File: src/rtl/pc_sequencer.sv
// ---------------------------------------------------------------------------
// pc_sequencer
// Registered program-counter unit for a single-cycle core. It owns the PC
// register, resolves the next PC from branch controls, and keeps a small
// return-address stack (RAS) for BL / RET.
//
// Ports
//   CLK, Reset            clock (rising edge), synchronous active-high reset
//   stall                 hold PC, RAS and flags this cycle
//   uncondBranch          B / BL: take pc + (imm << log2(INSTR_BYTES))
//   condBranch            CBZ/CBNZ: take the imm target if the condition holds
//   condInvert, ALUzero   condition select (0 = CBZ) and ALU zero flag
//   imm                   signed word offset
//   regBranch, regTarget  BR: jump to regTarget
//   link, ret             BL push / RET pop of the RAS
//   pc                    current PC (registered)
//   nextPC                combinational next PC (independent of stall)
//   rasEmpty              RAS holds no entries
//   rasOverflow           sticky: a push discarded the oldest entry
//   misalignFault         last PC update came from a misaligned target
//
// Build option
//   PC_ALIGN_CHECK_EN     when defined, a misaligned non-sequential target
//                         loads FAULT_VECTOR and raises misalignFault;
//                         otherwise the target low bits are cleared.
// ---------------------------------------------------------------------------
module pc_sequencer #(
    parameter int               WIDTH        = 64,
    parameter int               INSTR_BYTES  = 4,
    parameter int               RAS_DEPTH    = 4,
    parameter logic [WIDTH-1:0] RESET_VECTOR = WIDTH'(64'h0),
    parameter logic [WIDTH-1:0] FAULT_VECTOR = WIDTH'(64'h100)
) (
    input  logic             CLK,
    input  logic             Reset,
    input  logic             stall,
    input  logic             uncondBranch,
    input  logic             condBranch,
    input  logic             condInvert,
    input  logic             ALUzero,
    input  logic [WIDTH-1:0] imm,
    input  logic             regBranch,
    input  logic [WIDTH-1:0] regTarget,
    input  logic             link,
    input  logic             ret,
    output logic [WIDTH-1:0] pc,
    output logic [WIDTH-1:0] nextPC,
    output logic             rasEmpty,
    output logic             rasOverflow,
    output logic             misalignFault
);

    localparam int SHIFT = $clog2(INSTR_BYTES);
    localparam int PTR_W = $clog2(RAS_DEPTH);
    localparam int CNT_W = PTR_W + 1;
    localparam logic [WIDTH-1:0] ALIGN_MASK = WIDTH'(INSTR_BYTES - 1);
    localparam logic [CNT_W-1:0] CNT_FULL   = CNT_W'(RAS_DEPTH);

    logic [WIDTH-1:0] pc_r;
    logic [WIDTH-1:0] ras_r [RAS_DEPTH];
    logic [PTR_W-1:0] top_r;
    logic [CNT_W-1:0] cnt_r;
    logic             ovf_r;
    logic             mis_r;

    logic [WIDTH-1:0] seq_s;
    logic [WIDTH-1:0] tgt_s;
    logic [WIDTH-1:0] raw_s;
    logic [WIDTH-1:0] next_s;
    logic [PTR_W-1:0] top_inc_s;
    logic             taken_s;
    logic             jump_s;
    logic             ras_has_s;
    logic             fault_s;
    logic             push_s;
    logic             pop_s;
    logic             swap_s;

    assign seq_s     = pc_r + WIDTH'(INSTR_BYTES);
    assign tgt_s     = pc_r + (imm << SHIFT);
    assign taken_s   = condBranch & (ALUzero ^ condInvert);
    assign ras_has_s = (cnt_r != {CNT_W{1'b0}});
    assign top_inc_s = top_r + PTR_W'(1);

    // RAS operation decode; link+ret together replaces the top in place
    assign push_s = link & ~ret;
    assign pop_s  = ret & ~link & ras_has_s;
    assign swap_s = link & ret;

    // Next-PC priority: ret > regBranch > uncondBranch > taken > sequential
    always_comb begin
        raw_s  = seq_s;
        jump_s = 1'b0;
        if (ret) begin
            jump_s = 1'b1;
            raw_s  = ras_has_s ? ras_r[top_r] : regTarget;
        end else if (regBranch) begin
            jump_s = 1'b1;
            raw_s  = regTarget;
        end else if (uncondBranch || taken_s) begin
            jump_s = 1'b1;
            raw_s  = tgt_s;
        end else begin
            jump_s = 1'b0;
            raw_s  = seq_s;
        end
    end

`ifdef PC_ALIGN_CHECK_EN
    logic misaligned_s;
    assign misaligned_s = jump_s & ((raw_s & ALIGN_MASK) != {WIDTH{1'b0}});

    // Misaligned jump targets divert to the fault handler
    always_comb begin
        next_s  = raw_s;
        fault_s = 1'b0;
        if (misaligned_s) begin
            next_s  = FAULT_VECTOR;
            fault_s = 1'b1;
        end else begin
            next_s  = raw_s;
            fault_s = 1'b0;
        end
    end
`else
    // Jump targets are silently aligned down to an instruction boundary
    always_comb begin
        next_s  = seq_s;
        fault_s = 1'b0;
        if (jump_s) begin
            next_s = raw_s & ~ALIGN_MASK;
        end else begin
            next_s = seq_s;
        end
    end
`endif

    // PC, RAS and status registers; stall freezes everything
    always_ff @(posedge CLK) begin
        if (Reset) begin
            pc_r  <= RESET_VECTOR;
            top_r <= {PTR_W{1'b0}};
            cnt_r <= {CNT_W{1'b0}};
            ovf_r <= 1'b0;
            mis_r <= 1'b0;
            for (int i = 0; i < RAS_DEPTH; i++) begin
                ras_r[i] <= {WIDTH{1'b0}};
            end
        end else if (!stall) begin
            pc_r  <= next_s;
            mis_r <= fault_s;
            if (push_s) begin
                // Circular buffer: when full the new entry lands on the oldest
                ras_r[top_inc_s] <= seq_s;
                top_r            <= top_inc_s;
                if (cnt_r == CNT_FULL) begin
                    ovf_r <= 1'b1;
                end else begin
                    cnt_r <= cnt_r + CNT_W'(1);
                end
            end else if (pop_s) begin
                cnt_r <= cnt_r - CNT_W'(1);
                top_r <= top_r - PTR_W'(1);
            end else if (swap_s) begin
                ras_r[top_r] <= seq_s;
                if (!ras_has_s) begin
                    cnt_r <= CNT_W'(1);
                end
            end
        end
    end

    assign pc            = pc_r;
    assign nextPC        = next_s;
    assign rasEmpty      = ~ras_has_s;
    assign rasOverflow   = ovf_r;
    assign misalignFault = mis_r;

endmodule

File: config.mk
export PLATFORM = ihp-sg13g2
export DESIGN_NAME = pc_sequencer
export DESIGN_NICKNAME = d
export VERILOG_FILES = /design/src/rtl/pc_sequencer.sv
export SDC_FILE = /design/constraint.sdc
export NUM_CORES = 1
export LEC_CHECK = 0
export ABC_CLOCK_PERIOD_IN_PS = 6520
export BUFFER_PORTS_ARGS = -buffer_cell sg13g2_buf_2
export CORE_MARGIN = 20
export CORE_UTILIZATION = 35
export DETAILED_ROUTE_END_ITERATION = 8
export SKIP_LAST_GASP = 1
export SLEW_MARGIN = 20
export SYNTH_ARGS = -nofsm -noshare
export SYNTH_HDL_FRONTEND = slang
export SYNTH_SLANG_ARGS = --single-unit
File: constraint.sdc
create_clock -name CLK -period 6.52 [get_ports CLK]
set_input_delay 1.304 -clock CLK [delete_from_list [all_inputs] [get_ports CLK]]
set_output_delay 1.304 -clock CLK [all_outputs]
set_load 0.02 [all_outputs]
After elaboration in Yosys (flattened, before gate mapping) --
Memory sizes are Yosys's and may differ from the RTL's. A register that Yosys moved wholly into a read port is not among the register bits. Cells that the tools add are included.
Storage, ports and cells: register bits after elaboration 70, RAM bits 256, bits of input ports 138, output and inout bits 131, logic and storage cells 68, memories kept 1
Memories:
- ras_r | depth 4, width 64, read ports 1, clocked after Yosys merged registers in 1, write ports 4, line 60 | logic [WIDTH-1:0] ras_r [RAS_DEPTH];
Cells by class: add/subtract/negate cells 6, eq/ne operators 3, muxes and demuxes 35, bitwise gates (word level) 10, reduce and logical (&&, ||, !) cells 9
Operators with widths (count):
- 64-bit 2-to-1 mux | 7
- 64-bit OR reduction | 2
- 64-bit by 3-bit adder with 64-bit output (second input constant) | 1
- 64-bit adder | 1
- 1-bit 2-to-1 mux | 17
- 3-bit 2-to-1 mux | 5
- 2-bit 2-to-1 mux | 6
- 3-bit nonzero test | 2
- 1-bit AND | 5
- 1-bit NOT | 4
- 4-bit AND reduction | 1
- 3-bit by 1-bit adder with 3-bit output (second input constant) | 1
- 3-bit equality test (second input constant) | 1
- 3-bit by 1-bit inequality test with 1-bit output (second input constant) | 1
- 3-bit AND reduction | 1
- 3-bit by 1-bit subtractor with 3-bit output (second input constant) | 1
- 2-bit by 1-bit adder with 2-bit output (second input constant) | 1
- 2-bit inequality test (second input constant) | 1
- 2-bit AND reduction | 1
- 2-bit nonzero test | 1
- 2-bit by 1-bit subtractor with 2-bit output (second input constant) | 1
- 1-bit logical OR | 1
- 1-bit bitwise XOR | 1

Longest topological paths before layout --
Gate-level depths: netlist of the first run.
word-level depth 10, gate-level depth with buffers 20, depth with buffers taken out 13

Worst setup path after synthesis of the first run --
OpenSTA, ideal clock, no wires.
path type input to output, start point input port imm[16], end point output port nextPC[57], arrival 3.300 ns, slack 1.916 ns, cell stages on the path 17, buffers on the path 4, cell sequence buf_4 -> and2_1 -> buf_2 -> nor4_1 -> and2_1 -> nand3_1 -> nor2_2 -> a21oi_1 -> a21o_1 -> buf_4 -> a221oi_1 -> or2_1 -> buf_2 -> xor2_1 -> o21ai_1 -> xor2_1 -> o21ai_1
On the way: longest elaborated chain between the ends 5
RTL lines:
- start, declared | line 41 | input logic [WIDTH-1:0] imm,
- 64-bit adder | line 80 | assign tgt_s = pc_r + (imm << SHIFT);
- 64-bit 2-to-1 mux | line 100 | end else if (uncondBranch || taken_s) begin
- 64-bit 2-to-1 mux | line 97 | end else if (regBranch) begin
- 64-bit 2-to-1 mux | line 94 | if (ret) begin
- 64-bit 2-to-1 mux | line 130 | if (jump_s) begin
- end, declared | line 47 | output logic [WIDTH-1:0] nextPC,
Every way passes these cells.

Worst setup path after layout of the first run --
start point input port imm[16], end point output port nextPC[42]
The elaborated chain is that of the path after synthesis.

==> metrics.cfg, run 1 <==
[outcome]
status=finished clean

[synth]
synth_most_common_cell=o21ai_1
synthTopCellsByArea=dfrbpq_1 39%, o21ai_1 8.3%, mux4_1 5.8%, nand3_1 5.7%, buf_1 5.3%
synthCells=2806
synth_cell_types=39
synthXorXnorAreaFrac=0.06572
synth-simple-area-share=0.2251
synth-compound-area-share=0.1712
yosysTopAreaCell=dfrbpq_1
synth.area.mux_share=0.07241
synth.top_cell.area_share=0.3857
yosysSeqAreaShare=0.3857
synthTopCellsByCount=374 x o21ai_1, 320 x dfrbpq_1, 296 x buf_1
ys_warn_count=1
ys.flop_type=dfrbpq_1
synth_comb_area_leader=simple AND/OR/NAND/NOR gates
syn_area_mm2=0.04064
syn_area_per_cell_um2=14.48
synth_seq_cells=320

[timing]
layout_min_cycle_time_ps=5523
fin_worst_skew_ps=8.921
worst_pin_slew_ps=844.4
timing.hold.ws_ps=284.7
hold_violations=0
fanout_violations=0
max_clock_freq_mhz=181.0
finalCritPeriodShare=0.8472
rsz0062_at_grt=false
relSlewSlack=0.6632
tns_ps=0
finalSetupViolations=0
slew_viol_final=0

[floorplan]
initial_core_util=0.3550
die_h_um=380.8
dieArea_mm2=0.1450
rows=89
core-area_mm2=0.1145
io_pins=269
num_tap_cells=0
die_x_um=380.8

[place]
io_buffers=263
place_inst=3319
gp_congestion=0.5019
hpwl_mm=91.77
dpl_cell_area_mm2=0.04459

[global_routing]
antenna_found_initial=0
grt_usage=0.09739
gr-total-overflow=0
grt_pass1_wl_mm=161.2
grt_pass1_vias=20890
grt_max_degree=9

[clock_network]
cts.sink_count=320
htreeDepth=3
cts_resized=0
cts_setup_buffers=0
clkLatencyLatePin_ps=280
cts_buffer_depth=3
cts_hold_buffers=0
clk_pin_slew_ps=20
root_buffer=buf_16
numCtsBuffers=49
cts_tree=built

[worst_setup_path]
slowest_delay_ps=510
crit_path_cell_trace=buf_2 > or2_1 > a221oi_1 > o21ai_1 > a221oi_1 > nand2_1 > nor3_1 > a21o_1 > a221oi_1 > o21ai_1 > o21ai_1 > nor3_1 > xor2_1 > o21ai_1 > buf_2
path_common_cell=o21ai_1
crit_path_end=nextPC[42]
crit_path_start=imm[16]
cp_max_fo=6
end_kind=output pin
cp.required_ps=5220
crit_slowest_cell=a221oi_1
crit_type=in -> out
ff2ff_path_depth=12
r2r_end=pc[41]$_SDFFE_PP0N_
r2r_slack_ps=2740
r2r-start=pc[5]$_SDFFE_PP0N_
crit_path_start_kind=input port
arrival_ps=4220

[min_path]
holdPathStages=2
hp-class=reg -> reg

[power_and_ir_drop]
p_int_mw=4.138
power_density_mw_per_mm2=113.9
ir_drop_uv=2502
p_leak_nw=4425
p_sw_frac=0.2231
p_switching_mw=1.190
combPwrFrac=0.160
seq_power_share=0.518
clockPowerShare=0.322

[detailed_routing]
ant_nets=0
route.detailed.drc=0
dr.pass1.iters=5
drtIter0Drc=1405
vias_per_cell=6.394
routed_wl_mm=112.1
wl_per_cell_um=33.28
vias=21540

[final_layout]
finalNonFillerCells=3368
area.growth.synth_to_final_pct=15.18
postLayoutCellArea_mm2=0.04681
nNetsFinal=3508
drive_gt1_frac=0.09709
antenna_cells=0

[flow_run]
cap_violations=0

-- worst min path at each step --
| stage | from | end | slack [ps] |
|---|---|---|---|
| after global placement | ras_r[2][55]$_SDFFCE_PN0P_ | ras_r[2][55]$_SDFFCE_PN0P_ | 270 |
| after global routing | ras_r[2][21]$_SDFFCE_PN0P_ | ras_r[2][21]$_SDFFCE_PN0P_ | 290 |
| after CTS | ras_r[1][51]$_SDFFCE_PN0P_ | ras_r[1][51]$_SDFFCE_PN0P_ | 290 |
| final | ras_r[2][10]$_SDFFCE_PN0P_ | ras_r[2][10]$_SDFFCE_PN0P_ | 280 |
| after detailed placement | ras_r[1][51]$_SDFFCE_PN0P_ | ras_r[1][51]$_SDFFCE_PN0P_ | 280 |
| after floorplan | ras_r[1][10]$_SDFFCE_PN0P_ | ras_r[1][10]$_SDFFCE_PN0P_ | 270 |
-- power by group through the flow --
stage / logic [mW] / clock network, mW / registers (mW)
3_5_place_dp: 0.844 / 0 / 2.78
3_3_place_gp: 0.842 / 0 / 2.78
6_report: 0.855 / 1.71 / 2.76
2_1_floorplan: 0.574 / 0 / 2.77
5_1_grt: 0.929 / 1.78 / 2.77
4_1_cts: 0.848 / 1.71 / 2.76
-- sequential cells by signal, summed over array words and instances (netlist names), named ones only --
register     flops
cnt_r            3
pc              64
rasOverflow      1
ras_r          248
top_r            2
-- stage by stage --
step / setup slack (ps) / total power [mW] / util
final: 996.5 / 5.332 / 0.4089
after CTS: 1030 / 5.320 / 0.4089
after global placement: 1062 / 3.624 / 0.3895
after detailed placement: 1033 / 3.627 / 0.3895
after floorplan: 1916 / 3.348 / -
after global routing: 733.5 / 5.471 / 0.4089
-- cell families (layout without fill, tap and decap cells) --
group / after synthesis / in the layout
simple gates: 1062 / 1062
compound gates: 712 / 712
buf+inv: 432 / 675
flops: 320 / 320
xor+xnor: 184 / 184
mux: 94 / 94
other cells: 2 / 321
-- cell usage in the layout, fill, tap and decap left out, drive strengths merged, types with 51 or more instances in the layout --
cell type / instances
buf: 589
o21ai: 374
dfrbpq: 320
tiehi: 320
nor2: 282
nand3: 256
nand2: 213
a21oi: 199
xnor2: 126
inv: 86
nor3: 63
mux4: 62
and2: 58
xor2: 58
a22oi: 51
-- routing by layer --
metal   up-vias  GRT usage  routed length [um]
Metal4        2   0.001712                4995
Metal5        -          0                  31
Metal1    10830          -                   -
Metal3      693     0.1647               52510
Metal2    10010     0.2291               54550
-- area by class of cell --
cell class | count | area [um2]
Multi-Input combinational cell | 2052 | 21720
Timing Repair Buffer | 540 | 4396
Inverter | 86 | 469.9
Fill cell | 7212 | 67680
Clock buffer | 49 | 2223
Sequential cell | 320 | 15680
Tie cell | 321 | 2330
-- critical path, delay by kind of cell --
family	cells	cell delay [ps]
compound gates	8	1830
buf+inv	2	270
xor+xnor	1	110
simple gates	4	710
Note: power is estimated with default switching activity, not from simulation.
==> run 2, diff against run 1 <==
--- a/config.mk
+++ b/config.mk
@@ -5,7 +5,8 @@
 export SDC_FILE = /design/constraint.sdc
 export NUM_CORES = 1
 export LEC_CHECK = 0
-export ABC_CLOCK_PERIOD_IN_PS = 6520
+export ABC_AREA = 1
+export ABC_CLOCK_PERIOD_IN_PS = 4800
 export BUFFER_PORTS_ARGS = -buffer_cell sg13g2_buf_2
 export CORE_MARGIN = 20
 export CORE_UTILIZATION = 35
==> constraint.sdc (replaced) <==
create_clock -name CLK -period 4.8 [get_ports CLK]
set_input_delay 0.96 -clock CLK [delete_from_list [all_inputs] [get_ports CLK]]
set_output_delay 0.96 -clock CLK [all_outputs]
set_load 0.02 [all_outputs]
==> metrics.cfg, run 2 <==
[clock_network]
cts_tree=built
root_buffer=buf_16
clk_pin_slew_ps=30  ; about the same
htreeDepth=3  ; unchanged
numCtsBuffers=49  ; unchanged
cts.sink_count=320  ; unchanged
cts_hold_buffers=0  ; unchanged
cts_buffer_depth=3  ; unchanged
clkLatencyLatePin_ps=280  ; about the same

[synth]
synthXorXnorAreaFrac=0.03148  ; -0.03424
synth-simple-area-share=0.2372  ; +0.01218
synthTopCellsByArea=dfrbpq_1 42%, nand2_1 12%, o21ai_1 11%, a21oi_1 7.7%, nor2_1 5.6%
ys_warn_count=1  ; unchanged
yosysTopAreaCell=dfrbpq_1
syn_area_mm2=0.03689  ; -9.2%
yosysSeqAreaShare=0.4250  ; +0.03926
ys.flop_type=dfrbpq_1
synth.area.mux_share=0.003935  ; -0.06848
synthCells=2851  ; +1.6%
synthTopCellsByCount=586 x nand2_1, 447 x o21ai_1, 320 x dfrbpq_1
synth_most_common_cell=nand2_1
synth-compound-area-share=0.2168  ; +0.04565
synth_comb_area_leader=simple AND/OR/NAND/NOR gates
syn_area_per_cell_um2=12.94  ; -11%
synth.top_cell.area_share=0.4250  ; +0.03926
synth_cell_types=37  ; -5.1%
synth_seq_cells=320  ; unchanged

[final_layout]
utilization=0.4421  ; +0.03318
top_register=ras_r
nNetsFinal=3866  ; +10%
postLayoutCellArea_mm2=0.04609  ; -1.6%
largest_reg_flops=248  ; unchanged
nFillCells=6657  ; -7.7%
final_cell_mix=508 x nand2_1, 460 x buf_1, 447 x o21ai_1, 320 x tiehi, 319 x dfrbpq_1
drive_gt1_frac=0.1218  ; +0.02476
finalNonFillerCells=3726  ; +11%
layout_commonest_cell=nand2_1
antenna_cells=0  ; unchanged
area.growth.synth_to_final_pct=24.94

[floorplan]
rows=85  ; -4.5%
core-area_mm2=0.1043  ; -8.9%
die_h_um=364.6  ; -4.2%
die_x_um=364.6  ; -4.2%
initial_core_util=0.3538  ; -0.001175
io_pins=269  ; unchanged
num_tap_cells=0  ; unchanged
dieArea_mm2=0.1330  ; -8.3%

[power_and_ir_drop]
clockPowerShare=0.323  ; about the same
combPwrFrac=0.153  ; -0.007
p_switching_mw=1.619  ; +36%
power_density_mw_per_mm2=156.5  ; +37%
p_sw_frac=0.2245  ; +0.001365
report.power.total_mw=7.213  ; +35%
ir_drop_uv=7850  ; +210%
seq_power_share=0.524  ; +0.006
p_leak_nw=3801  ; -14%
p_int_mw=5.590  ; +35%

[timing]
rsz0062_at_grt=true
timing.hold.ws_ps=281.8  ; -2.944 ps
fanout_violations=0  ; unchanged
layout_min_cycle_time_ps=5133
hold_violations=0  ; unchanged
relSlewSlack=0.6878  ; +0.02462
layout_setup_ws_ps=-332.9  ; -1329 ps
finalCritPeriodShare=1.069
finalSetupViolations=8  ; +8
max_clock_freq_mhz=194.8
slew_viol_final=0  ; unchanged
fin_worst_skew_ps=8.500  ; -0.4220 ps
worst_pin_slew_ps=782.7  ; -61.72 ps

[worst_setup_path]
arrival_ps=4170  ; -50 ps
crit_path_start_kind=input port
crit_slowest_cell=a21o_1
end_kind=output pin
cp_max_fo=3  ; -3
cp.required_ps=3840  ; -1380 ps
crit_type=in -> out
path_common_cell=buf_1
slowest_delay_ps=170  ; -340 ps

[detailed_routing]
vias=21450  ; -0.39%
vias_per_cell=5.757  ; -10%
drtIter0Drc=1221  ; -13%
route.detailed.drc=0  ; unchanged
ant_nets=0  ; unchanged
wl_metal3_mm=48.48  ; -7.7%
routed_wl_mm=106.0  ; -5.5%
wl_metal4_mm=4.443  ; -11%
dr.pass1.iters=5  ; unchanged
metal2_length_mm=52.87  ; -3.1%
wl_per_cell_um=28.44  ; -15%

[place]
io_buffers=263  ; unchanged
gp_congestion=0.5068  ; +0.98%
dpl_cell_area_mm2=0.04183  ; -6.2%
place_inst=3480  ; +4.9%
hpwl_mm=81.96  ; -11%

[global_routing]
antenna_found_initial=0  ; unchanged
grt_max_degree=9  ; unchanged
grt_usage=0.1002  ; +0.002778
grt_pass1_wl_mm=152.6  ; -5.3%
grt_pass1_vias=20790  ; -0.45%
gr-total-overflow=0  ; unchanged

[flow_run]
cap_violations=0  ; unchanged

[outcome]
status=finished, violations left
violations=negative setup slack

[min_path]
hp-class=reg -> reg

==> run 2: power groups by stage <==
stage                     registers (mW)  logic, mW  clock network [mW]
after CTS                           3.78       1.03                2.33
after global placement              3.81      0.986                   0
final                               3.78       1.10                2.33
after detailed placement            3.81      0.992                   0
after global routing                3.79       1.22                2.43
after floorplan                     3.79      0.620                   0
==> run 2: timing repair <==
item / CTS / global route
resized for setup: 34 / 85
endpoints found under the setup margin: 26 / 37
setup buffers: 127 / 107
pin swaps: 21 / 55
==> run 2: kinds of logic after synthesis <==
logic type	count (synthesis)
AND/OR/NAND/NOR	1121
AO/OA/AOI/OAI	840
buffers and inverters	480
flip-flops	320
XOR/XNOR	80
multiplexers	8
other	2
==> run 2: through the flow <==
stage	TNS [ps]	worst slack, ps
4_1_cts	-52.07	-34.75
5_1_grt	-5665	-499.7
6_report	-855.9	-332.9
3_3_place_gp	-3838	-363.8
2_1_floorplan	0	446.7
3_5_place_dp	-4255	-390.6
==> run 2: worst paths after layout <==
check / startpoint / endpoint / slack (ps) / depth (start not counted)
worst min-delay path: rasOverflow$_SDFFE_PP0P_ / rasOverflow$_SDFFE_PP0P_ / 280 / 2
worst max-delay path: imm[0] / nextPC[8] / -330 / 40
worst min register to register: rasOverflow$_SDFFE_PP0P_ / rasOverflow$_SDFFE_PP0P_ / 280 / 2
worst max register to register: pc[2]$_SDFFE_PP0N_ / ras_r[3][44]$_DFFE_PP_ / 440 / 47
==> run 2: final cells by class <==
class / instances / area, um2 / area share
multi-input cells: 2049 / 18420 / 0.3996
flip-flops and latches: 320 / 15680 / 0.3402
repair buffers: 736 / 6058 / 0.1315
tie cells: 321 / 2330 / 0.05055
clock buffers: 49 / 2223 / 0.04823
inverters: 251 / 1383 / 0.03000
==> run 2: metal layers <==
| metal | up-vias | global-route usage | part of all wire |
|---|---|---|---|
| Metal1 | 11000 | - | - |
| Metal2 | 9781 | 0.2358 | 0.50 |
| Metal3 | 655 | 0.1696 | 0.46 |
| Metal4 | 14 | 0.001496 | 0.042 |
| Metal5 | - | 0 | 0.0017 |
==> run 2: worst max-delay path, delay by kind of cell <==
kind	cells	cell delay (ps)
buffers and inverters	31	2260
AND/OR/NAND/NOR	6	540
AO/OA/AOI/OAI	3	400
